===== src/rtl/uart_rx_if.sv =====
// uart_rx_if: groups the serial receive line, the parity selection and the
// received-frame results of uart_rx.
//   rx            serial line, idle high
//   parity_type   0 = even, 1 = odd
//   rx_msg        last received byte
//   rx_parity     last received parity bit
//   rx_complete   one-cycle frame completion strobe
//   parity_error  received parity differs from expected
//   frame_error   stop bit sampled low
// The slave modport is the receiver. The master modport is the side that
// drives the line and consumes the results.
interface uart_rx_if;
  logic       rx;
  logic       parity_type;
  logic [7:0] rx_msg;
  logic       rx_parity;
  logic       rx_complete;
  logic       parity_error;
  logic       frame_error;

  modport master (
    output rx, parity_type,
    input  rx_msg, rx_parity, rx_complete, parity_error, frame_error
  );

  modport slave (
    input  rx, parity_type,
    output rx_msg, rx_parity, rx_complete, parity_error, frame_error
  );
endinterface


===== src/rtl/uart_rx.sv =====
// uart_rx: UART receiver on the clk_3125 domain.
// Frame format: start(0), 8 data bits MSB first, parity, stop(1).
// The line is sampled once per bit, at clk_cnt == SAMPLE_POINT.
//   clk_3125  system clock
//   rst       asynchronous active-high reset
//   bus       uart_rx_if.slave: rx, parity_type in; rx_msg, rx_parity,
//             rx_complete, parity_error, frame_error out
module uart_rx #(
  parameter int unsigned CLKS_PER_BIT = 27,
  parameter int unsigned SAMPLE_POINT = 13
) (
  input  logic     clk_3125,
  input  logic     rst,
  uart_rx_if.slave bus
);

  localparam logic [4:0] CntLast   = 5'(CLKS_PER_BIT - 1);
  localparam logic [4:0] CntSample = 5'(SAMPLE_POINT);

  typedef enum logic [2:0] {
    IDLE,
    START,
    DATA,
    PARITY,
    STOP
  } state_t;

  state_t     state_q;
  logic [1:0] sync_q;
  logic [4:0] clk_cnt_q;
  logic [2:0] bit_cnt_q;
  logic [7:0] shift_q;
  logic       par_rx_q;
  logic [7:0] rx_msg_q;
  logic       rx_parity_q;
  logic       rx_complete_q;
  logic       parity_error_q;
  logic       frame_error_q;

  logic rx_s;
  logic at_sample;
  logic at_wrap;
  logic par_exp;

  assign rx_s      = sync_q[1];
  assign at_sample = (clk_cnt_q == CntSample);
  assign at_wrap   = (clk_cnt_q == CntLast);
  assign par_exp   = bus.parity_type ? ~^shift_q : ^shift_q;

  always_ff @(posedge clk_3125 or posedge rst) begin
    if (rst) begin
      state_q        <= IDLE;
      sync_q         <= '1;
      clk_cnt_q      <= '0;
      bit_cnt_q      <= '0;
      shift_q        <= '0;
      par_rx_q       <= 1'b0;
      rx_msg_q       <= '0;
      rx_parity_q    <= 1'b0;
      rx_complete_q  <= 1'b0;
      parity_error_q <= 1'b0;
      frame_error_q  <= 1'b0;
    end else begin
      sync_q        <= {sync_q[0], bus.rx};
      rx_complete_q <= 1'b0;
      clk_cnt_q     <= at_wrap ? '0 : clk_cnt_q + 5'd1;

      case (state_q)
        IDLE: begin
          clk_cnt_q <= '0;
          if (!rx_s) state_q <= START;
        end
        START: begin
          if (at_sample && rx_s) begin
            state_q   <= IDLE;
            clk_cnt_q <= '0;
          end else if (at_wrap) begin
            state_q   <= DATA;
            bit_cnt_q <= '0;
          end
        end
        DATA: begin
          if (at_sample) shift_q <= {shift_q[6:0], rx_s};
          if (at_wrap) begin
            if (bit_cnt_q == 3'd7) begin
              bit_cnt_q <= '0;
              state_q   <= PARITY;
            end else begin
              bit_cnt_q <= bit_cnt_q + 3'd1;
            end
          end
        end
        PARITY: begin
          if (at_sample) par_rx_q <= rx_s;
          if (at_wrap) state_q <= STOP;
        end
        STOP: begin
          // Leaving at mid-stop-bit lets a following start bit arrive after
          // a stop bit shorter than a full bit time.
          if (at_sample) begin
            rx_msg_q       <= shift_q;
            rx_parity_q    <= par_rx_q;
            parity_error_q <= (par_rx_q != par_exp);
            frame_error_q  <= ~rx_s;
            rx_complete_q  <= 1'b1;
            state_q        <= IDLE;
            clk_cnt_q      <= '0;
          end
        end
        default: state_q <= IDLE;
      endcase
    end
  end

  assign bus.rx_msg       = rx_msg_q;
  assign bus.rx_parity    = rx_parity_q;
  assign bus.rx_complete  = rx_complete_q;
  assign bus.parity_error = parity_error_q;
  assign bus.frame_error  = frame_error_q;

endmodule


===== src/flat_wrapper.sv =====
// flat-port wrapper written by rule: the top's interface ports become plain ports
module uart_rx_flat 
#(
  parameter int unsigned CLKS_PER_BIT = 27,
  parameter int unsigned SAMPLE_POINT = 13
)
  (clk_3125, rst, bus_rx, bus_parity_type, bus_rx_msg, bus_rx_parity, bus_rx_complete, bus_parity_error, bus_frame_error);
  uart_rx_if bus_i ();
  input  logic clk_3125;
  input  logic rst;
  input wire logic [$bits(bus_i.rx)-1:0] bus_rx;
  input wire logic [$bits(bus_i.parity_type)-1:0] bus_parity_type;
  output wire logic [$bits(bus_i.rx_msg)-1:0] bus_rx_msg;
  output wire logic [$bits(bus_i.rx_parity)-1:0] bus_rx_parity;
  output wire logic [$bits(bus_i.rx_complete)-1:0] bus_rx_complete;
  output wire logic [$bits(bus_i.parity_error)-1:0] bus_parity_error;
  output wire logic [$bits(bus_i.frame_error)-1:0] bus_frame_error;
  assign bus_i.rx = bus_rx;
  assign bus_i.parity_type = bus_parity_type;
  assign bus_rx_msg = bus_i.rx_msg;
  assign bus_rx_parity = bus_i.rx_parity;
  assign bus_rx_complete = bus_i.rx_complete;
  assign bus_parity_error = bus_i.parity_error;
  assign bus_frame_error = bus_i.frame_error;
  uart_rx #(.CLKS_PER_BIT(CLKS_PER_BIT), .SAMPLE_POINT(SAMPLE_POINT)) u_core (.clk_3125(clk_3125), .rst(rst), .bus(bus_i));
endmodule

===== config.mk =====
export PLATFORM = asap7
export DESIGN_NAME = uart_rx_flat
export DESIGN_NICKNAME = d
export VERILOG_FILES = /design/src/rtl/uart_rx_if.sv /design/src/rtl/uart_rx.sv /design/src/flat_wrapper.sv
export SDC_FILE = /design/constraint.sdc
export NUM_CORES = 1
export LEC_CHECK = 0
export ABC_CLOCK_PERIOD_IN_PS = 810
export BUFFER_PORTS_ARGS = -buffer_cell BUFx2_ASAP7_75t_R
export CORE_ASPECT_RATIO = 0.7
export CORE_MARGIN = 1.2
export CORE_UTILIZATION = 55
export CORNER = TC
export DETAILED_ROUTE_END_ITERATION = 10
export PLACE_DENSITY = 0.76
export SLEW_MARGIN = 5
export SYNTH_ARGS = -nofsm -noshare
export SYNTH_HDL_FRONTEND = slang
export SYNTH_SLANG_ARGS = --single-unit

===== constraint.sdc =====
# times in ps, capacitances in fF
create_clock -name clk_3125 -period 810 [get_ports clk_3125]
set_input_delay 243 -clock clk_3125 [delete_from_list [all_inputs] [get_ports clk_3125]]
set_output_delay 243 -clock clk_3125 [all_outputs]
set_load 0.5 [all_outputs]

==> metrics.txt, run 1 <==
status=finished clean; die area=84.75 um2; M4 WL=about 42 um; post-synth cell types=29; Critical Path RT=between 500 and 600 ps; width of the die=10.50 um; port bufs=15; antenna-violating nets left=0; post-CTS setup buffers=0; first-pass GRT wire length=roughly 670 um; hpwl dp=293 um; Clock Tree Buf Depth=2; gr usage total=approximately 6%; Max FO, Critical Path=2; clock buffer count from CTS=5; critical-path cell list=INVx1, BUFx2; M3 WL=~180 um; period utilisation layout=approximately half; Critical path buffers and inverters=2; actual slew at the worst max-slew pin=103.4 ps; worst r2r path cells=5; Overall Power=190.6 uW; layout cell share with drive strength beyond 1=29.68%; M2 WL=169 um; Reg2Reg Capture Point=u_core.state_q[1]; CTS tree=built; clk_skew=4.432 ps; worst hold slack=~48 ps; Netlist Area Pre-Place=25.27 um2; peak supply drop=between 0.0015 and 0.002 V; largest family of logic cells by synthesized area=simple AND/OR/NAND/NOR gates; H-tree levels=2; Hold Crit Class=flop to flop; cell row count=20; xor/xnor share of the synthesized area=under 10%; max incr delay on CP=a little over 60 ps; Antenna Cells=0; CP max stage cell=DFFASRHQNx1; synth warn=1; final slew viol count=0; Worst R2R Setup Slack=506 ps; Via density=6.201; Clock transition at path regs=roughly 33 ps; Via Count=1606; hold buffers post-CTS=0; GRT overflow=0; max_slew headroom=between 60 and 70%; WHS Endpoint=u_core.sync_q[1]; Crit Path Category=flop to output pin; Final setup viols=0; unrepaired setup endpoints after global routing=no; Compound-Gate Fraction of Synth Area=between 10% and 20%; commonest non-fill, non-tap cells in the layout=DFFASRHQNx1 (34), TIEHIx1 (34), INVx1 (24); post-CTS sizing=0; Post-Route WL=403 um; reg2reg start=u_core.clk_cnt_q[0]; crit path launch=u_core.bus.rx_msg[2]; nets=223; HP Start=u_core.sync_q[0]; worst hold path depth=1; Max Cap Viol=0; Synth top area share=51.01%; clock latency on the worst-skew pair=51 ps; largest cells by area after synthesis=DFFASRHQNx1 (51%), OA21x2 (6.5%), XNOR2x2 (6.3%); Hold Vio Cnt, Final=0; core area=43.45 um2; Fill cells=225; Synth Area per Inst=0.1504 um2; crit end category=output pin; simple-gate share of the synthesized area=roughly a fifth; drt wl/cell=1.556 um; GPL Wtd Cong=0.5184; Initial DRC Count=65; DR pass1 iterations=2; die height=about 8.1 um; Critical Path Source Type=flop; minimum clock period=~390 ps; I/O pin count=16; Leak=20.32 nW; pin count of the biggest net entering global routing=35; pre-CTS setup slack=roughly 390 ps; Power Dens Cells=6492 mW/mm2; maximum clock rate=2553 MHz; Critical Path AT=149 ps; starting density of the core=58.15%; drt drc=0; clock sink count=34; Adder-Cell Fraction of Synth Area=0%; Area growth syn-to-layout=16.22%; vias in the first global route=1450; FF+latch count, synth=34; CP top delay family=flip-flops; clock tree root driver cell=BUFx2; Layout Utilization=67.58%; Cells after Synth=168; dominant cell type by area after synthesis=DFFASRHQNx1; sequential share of the synthesized area=51.01%; Final WS setup=418.3 ps; total negative slack=0 ps
[state kept, by name, indices dropped and copies added, names as in the netlist, 2 cells and up]
register,flops
u_core.shift_q,8
u_core.state_q,3
u_core.bus.rx_msg,8
u_core.sync_q,2
u_core.bit_cnt_q,3
u_core.clk_cnt_q,5
[cell usage after synthesis]
master and count:
BUFx3 2, AND4x1 2, INVx2 2, OR2x2 5, OR5x1 1, OAI21x1 1, OA211x2 1, AND3x1 13
DFFASRHQNx1 34, AOI21x1 8, AOI22x1 1, XOR2x2 1, TIEHIx1 1, NOR2x1 4, OR4x1 2, AO21x1 5
AND2x2 3, OAI22x1 1, XNOR2x2 10, AO221x2 2, NAND2x2 1, BUFx6f 1, BUFx2 2, OA21x2 16
OR3x1 8, AO21x2 1, NAND2x1 15, INVx1 24, AND5x1 1
[through the flow]
stage	area (um2)	cells
after floorplan	26.71	201
after global placement	28.59	252
after detailed placement	28.59	252
after CTS	29.36	259
after global routing	29.36	259
final	29.36	259
[layer usage]
| metal | part of all wire [%] | vias up | global-route usage, % |
|---|---|---|---|
| M1 | - | 616 | - |
| M5 | 1.5 | 0 | 1.429 |
| M4 | 10 | 6 | 2.618 |
| M6 | 0 | 0 | 0 |
| M7 | 0 | - | 0 |
| M2 | 42 | 897 | 16.03 |
| M3 | 46 | 87 | 9.803 |
[how the worst max path moves through the flow]
stage | end | cells after the start
3_5_place_dp | u_core.bus.parity_error | 6
6_report | bus_rx_msg[2] | 2
4_1_cts | bus_rx_msg[4] | 2
3_3_place_gp | u_core.bus.parity_error | 6
2_1_floorplan | u_core.bus.parity_error | 5
5_1_grt | bus_rx_msg[0] | 2
[cells by family after synthesis]
logic type / count (synthesis)
and+or+nand+nor: 55
AOI/OAI and AO/OA: 36
buffers and inverters: 31
xor gates and xnor gates: 11
DFF: 34
other: 1
[where the power goes]
part,switching [mW],internal (mW),leakage (nW)
Combinational,0.0331,0.0496,13.9
Sequential,0.0189,0.0565,5.43
Clock,0.0159,0.0166,0.955
Total,0.0679,0.123,20.3
[area by class of cell]
cell class | count | area, um2 | area share [%]
Sequential cell | 34 | 12.89 | 43.89
Tap cell | 40 | 1.166 | 3.972
Clock buffer | 7 | 0.7727 | 2.632
Timing Repair Buffer | 16 | 1.181 | 4.022
Inverter | 26 | 1.166 | 3.972
Tie cell | 34 | 1.487 | 5.065
Multi-Input combinational cell | 102 | 10.70 | 36.44
Power figures use the tool's default switching activity.
==> run 2: changes to the inputs <==
ABC_AREA = 1   (was default)
ABC_CLOCK_PERIOD_IN_PS = 393   (was 810)
clock period = 393 ps   (was 810 ps; I/O delays follow)
==> run 2 against run 1 <==
  * Register-to-register slack worse by 390 ps
  * Sequential power up 16%
  * Area after synthesis up 13%
  * First-iteration DRC count down 62%
  * Synthesized cell count up 23%
  * Largest power group is now registers
  * Worst setup slack worse by 300 ps
  * Largest cell class is now multi-input gates
  * Sequential share of layout area down 4.6 points
  * Non-clock buffer count unchanged
  * Clock power up 110%
  * Die area up 9.1%
  * Critical path depth up 6
  * Routed wire length unchanged
==> metrics.txt, run 2 <==
Via density=approximately 5.5; critical path depth=8; CP max stage cell=DFFASRHQNx1; worst r2r path cells=8; max_slew headroom=54.80%; actual slew at the worst max-slew pin=144.6 ps; Clock transition at path regs=32 ps; Hold Crit Class=flop to flop; Layout Utilization=between 60% and 70%; post-CTS sizing=0; clock buffer count from CTS=5; Final setup viols=0; Cells after Synth=206; Comb pwr share=29.7%; max incr delay on CP=85 ps; Critical Path RT=roughly 430 ps; final slew viol count=0; dominant cell type by area after synthesis=DFFASRHQNx1; clk_skew=5.598 ps; Max Cap Viol=0; clock sink count=34; Power Dens Cells=just under 7000 mW/mm2; synth warn=1; M2 WL=190 um; Synth top area share=45.33%; Seq pwr share=about two fifths; Clock Tree Buf Depth=2; core area=between 40 and 50 um2; Area growth syn-to-layout=15.49%; largest cells by area after synthesis=DFFASRHQNx1 (45%), NOR2x1 (9.8%), AO21x1 (6.5%); Critical path buffers and inverters=1; FF+latch count, synth=34; drt drc=0; Leak=around 24 nW; Critical Path Source Type=flop; Most used DFF post-synth=DFFASRHQNx1; clock tree root driver cell=BUFx2; pre-CTS setup slack=115.9 ps; hpwl dp=318.8 um; I/O pin count=16; ys async rst share=100.0%; Clk pwr share=30.7%; M4 WL=34 um; Synth Area per Inst=between 0.1 and 0.15 um2; peak supply drop=0.002256 V; Pint=~130 uW; Overall Power=221.1 uW; most common cell after layout, fill and taps aside=INVx1; clock latency on the worst-skew pair=roughly 52 ps; H-tree levels=2; GRT overflow=0; Max FO, Critical Path=5; starting density of the core=58.77%; worst hold path depth=1; commonest non-fill, non-tap cells in the layout=INVx1 (40), DFFASRHQNx1 (34), TIEHIx1 (34); hold buffers post-CTS=0; die area=92.51 um2; Post-Route WL=403 um; cell row count=21; period utilisation layout=70.85%; status=finished clean; crit end category=flop; nets=264; maximum clock rate=approximately 3600 MHz; layout cell share with drive strength beyond 1=22.61%; gr usage total=5.931%; CTS tree=built; unrepaired setup endpoints after global routing=no; Netlist Area Pre-Place=approximately 28 um2; leading cell types by count after synthesis=INVx1 (40), DFFASRHQNx1 (34), NOR2x1 (32); M3 WL=173 um; antenna-violating nets left=0; CP top delay family=simple AND/OR/NAND/NOR gates; Critical Path AT=311 ps; port bufs=15; Initial DRC Count=25; Hold Vio Cnt, Final=0; sequential share of the synthesized area=45.33%; width of the die=10.99 um; drt wl/cell=1.330 um; die height=8.415 um; vias in the first global route=1528; post-CTS setup buffers=0; pin count of the biggest net entering global routing=20; Crit Path Category=flop to flop; minimum clock period=278.4 ps; most common cell in the netlist=INVx1; post-synth cell types=25; sw frac=38.93%; critical-path cell list=NOR2x2, AND2x4, NAND2x2, OAI21x1, AOI21x1, NAND2x2, INVx2, NOR2x2; Fill cells=around 300; Antenna Cells=0; Final WS setup=114.6 ps; first-pass GRT wire length=702 um; DR pass1 iterations=2; Via Count=between 1500 and 2000; GPL Wtd Cong=0.5201; total negative slack=0 ps; P_sw=86.05 uW
-- run 2: stage by stage --
step | instances | hold slack, ps | area, um2
final | 303 | 46.84 | 32.83
after detailed placement | 295 | 48.68 | 32.02
after floorplan | 239 | 46.63 | 29.87
after global routing | 303 | 49.16 | 32.83
after CTS | 303 | 47.48 | 32.83
after global placement | 295 | 47.45 | 32.02
-- run 2: logic make-up after synthesis --
logic type | share of synthesized area (%)
AND/OR/NAND/NOR | 24.26
buffers and inverters | 7.744
AO/OA/AOI/OAI | 14.62
flip-flops | 45.33
XOR/XNOR | 7.897
other | 0.1538
-- run 2: worst paths after layout --
check                                    start             endpoint  slack (ps)
max                        u_core.clk_cnt_q[2]  u_core.bit_cnt_q[2]         115
min                           u_core.sync_q[0]     u_core.sync_q[1]          47
max reg2reg                u_core.clk_cnt_q[2]  u_core.bit_cnt_q[2]         115
min reg2reg                   u_core.sync_q[0]     u_core.sync_q[1]          47
max in group asynchronous                  rst    u_core.shift_q[5]         203
min in group asynchronous                  rst    u_core.state_q[1]          94
-- run 2: area by class of cell --
| cell class | count | area (um2) | area share [%] |
|---|---|---|---|
| Tap cell | 42 | 1.225 | 3.730 |
| Clock buffer | 8 | 0.8165 | 2.487 |
| Multi-Input combinational cell | 126 | 13.30 | 40.50 |
| Timing Repair Buffer | 16 | 1.181 | 3.597 |
| Inverter | 43 | 1.939 | 5.906 |
| Tie cell | 34 | 1.487 | 4.529 |
| Sequential cell | 34 | 12.89 | 39.25 |
-- run 2: per-layer routing --
| layer | GRT usage [%] | part of all wire (%) | vias up |
|---|---|---|---|
| M1 | - | - | 693 |
| M7 | 0 | 0 | - |
| M5 | 1.363 | 1.2 | 0 |
| M4 | 2.487 | 8.4 | 6 |
| M3 | 9.833 | 43 | 66 |
| M6 | 0 | 0 | 0 |
| M2 | 15.58 | 47 | 914 |
-- run 2: power groups by stage --
stage,clock network [mW],registers (mW),logic [mW]
3_5_place_dp,0,0.0897,0.0655
3_3_place_gp,0,0.0896,0.0647
6_report,0.0679,0.0876,0.0656
4_1_cts,0.0689,0.0876,0.0654
5_1_grt,0.0724,0.0883,0.0699
2_1_floorplan,0,0.0881,0.0601
==> run 3: changes to the inputs <==
ABC_AREA = 0   (was 1)
ABC_CLOCK_PERIOD_IN_PS = 280   (was 393)
clock period = 280 ps   (was 393 ps; I/O delays follow)
==> run 3 against run 2 <==
  * Clock-buffer cell count did not move
  * First-iteration DRC count grew 100%
  * Power grew to 2.6 times the previous value
  * Core utilization grew 1.3 points
  * Design area shrank 8.5%
  * Maximum frequency grew 1.1%
  * Global-route usage rose by 0.34 points
  * Hold slack lost 17 ps
  * Die area decreased by 8.4%
  * Register-to-register slack worse by 110 ps
  * Routed wire length grew 1.5%
==> metrics.txt, run 3 (synthesis gave the netlist of run 1 again) <==
status=finished clean; total negative slack=0 ps; Max Cap Viol=0; Post-Route WL=409 um; Initial DRC Count=51; minimum clock period=275.4 ps; sw frac=35.32%; Crit Path Category=flop to flop; Pint=367.4 uW; drt wl/cell=1.532 um; Power Dens Cells=between 15000 and 20000 mW/mm2; port bufs=15; max_slew headroom=77.72%; clock sink count=34; vias in the first global route=1517; core area=43.45 um2; H-tree levels=2; Antenna Cells=0; clock buffer count from CTS=5; pre-CTS setup slack=2.246 ps; Seq pwr share=37.6%; Critical Path RT=between 300 and 400 ps; M3 WL=around 190 um; die area=approximately 85 um2; maximum clock rate=3631 MHz; critical-path cell list=OR3x1, OR2x2, OR2x2, INVx3, OA21x2; Area growth syn-to-layout=18.87%; clk_skew=4.814 ps; period utilisation layout=98.37%; Hold Crit Class=input pin to flop; Clock Tree Buf Depth=2; clock tree root driver cell=BUFx2; antenna-violating nets left=0; Max FO, Critical Path=20; M4 WL=between 40 and 50 um; Clk pwr share=between 15 and 20%; Comb pwr share=between 40 and 50%; final slew viol count=0; nets=230; cell row count=20; commonest non-fill, non-tap cells in the layout=DFFASRHQNx1 (34), TIEHIx1 (34), INVx1 (24); actual slew at the worst max-slew pin=71.29 ps; crit end category=flop; Critical Path AT=~310 ps; CP dominant cell by count=OR2x2; GRT overflow=0; worst hold slack=30.23 ps; first-pass GRT wire length=694 um; Critical path buffers and inverters=1; M2 WL=169 um; CP top delay family=simple AND/OR/NAND/NOR gates; width of the die=10.50 um; post-CTS sizing=1; unrepaired setup endpoints after global routing=no; CTS tree=built; max incr delay on CP=roughly 77 ps; P_sw=200.7 uW; drt drc=0; starting density of the core=58.15%; Via Count=1702; CP max stage cell=DFFASRHQNx1; Clock transition at path regs=roughly 29 ps; Critical Path Source Type=flop; gr usage total=6.271%; pin count of the biggest net entering global routing=21; hold buffers post-CTS=0; GPL Wtd Cong=around 0.58; peak supply drop=between 0.005 and 0.006 V; clock latency on the worst-skew pair=approximately 51 ps; Final WS setup=4.578 ps; Hold Vio Cnt, Final=0; Via density=approximately 6.4; Leak=21.34 nW; top layer used by detailed routing=M5; layout cell share with drive strength beyond 1=32.16%; I/O pin count=16; DR pass1 iterations=4; hpwl dp=316.3 um; post-CTS setup buffers=0; Layout Utilization=69.13%; die height=8.071 um; Final setup viols=0
run 3: cell type report:
cell class,count,area [um2]
clock buffers,8,0.8165
fillers,216,13.41
inverters,26,1.181
multi-input cells,102,10.70
flip-flops and latches,34,12.89
well taps,40,1.166
tie cells,34,1.487
repair buffers,23,1.793
run 3: power groups by stage:
stage	clock network (mW)	logic, mW	registers, mW
after detailed placement	0	0.259	0.218
final	0.0944	0.260	0.214
after global routing	0.0993	0.273	0.217
after CTS	0.0945	0.260	0.214
after global placement	0	0.254	0.216
after floorplan	0	0.226	0.214
run 3: final timing paths:
kind	startpoint	to	slack (ps)	depth (start not counted)
max	u_core.clk_cnt_q[0]	u_core.bus.rx_msg[3]	5	5
min	bus_rx	u_core.sync_q[0]	30	1
max reg2reg	u_core.clk_cnt_q[0]	u_core.bus.rx_msg[3]	5	5
min reg2reg	u_core.sync_q[0]	u_core.sync_q[1]	47	1
max in group asynchronous	rst	u_core.sync_q[0]	177	3
min in group asynchronous	rst	u_core.bus.rx_complete	54	3
run 3: layer usage:
metal / vias to the layer above / track usage, %
M7: - / 0
M6: 0 / 0
M5: 0 / 1.626
M4: 8 / 2.618
M3: 123 / 11.12
M2: 940 / 15.64
M1: 631 / -
run 3: metrics by stage:
stage / area [um2] / total power [mW] / std cells
3_3_place_gp: 29.20 / 0.4700 / 259
3_5_place_dp: 29.20 / 0.4771 / 259
6_report: 30.03 / 0.5680 / 267
5_1_grt: 30.03 / 0.5892 / 267
2_1_floorplan: 26.71 / 0.4399 / 201
4_1_cts: 30.03 / 0.5681 / 267
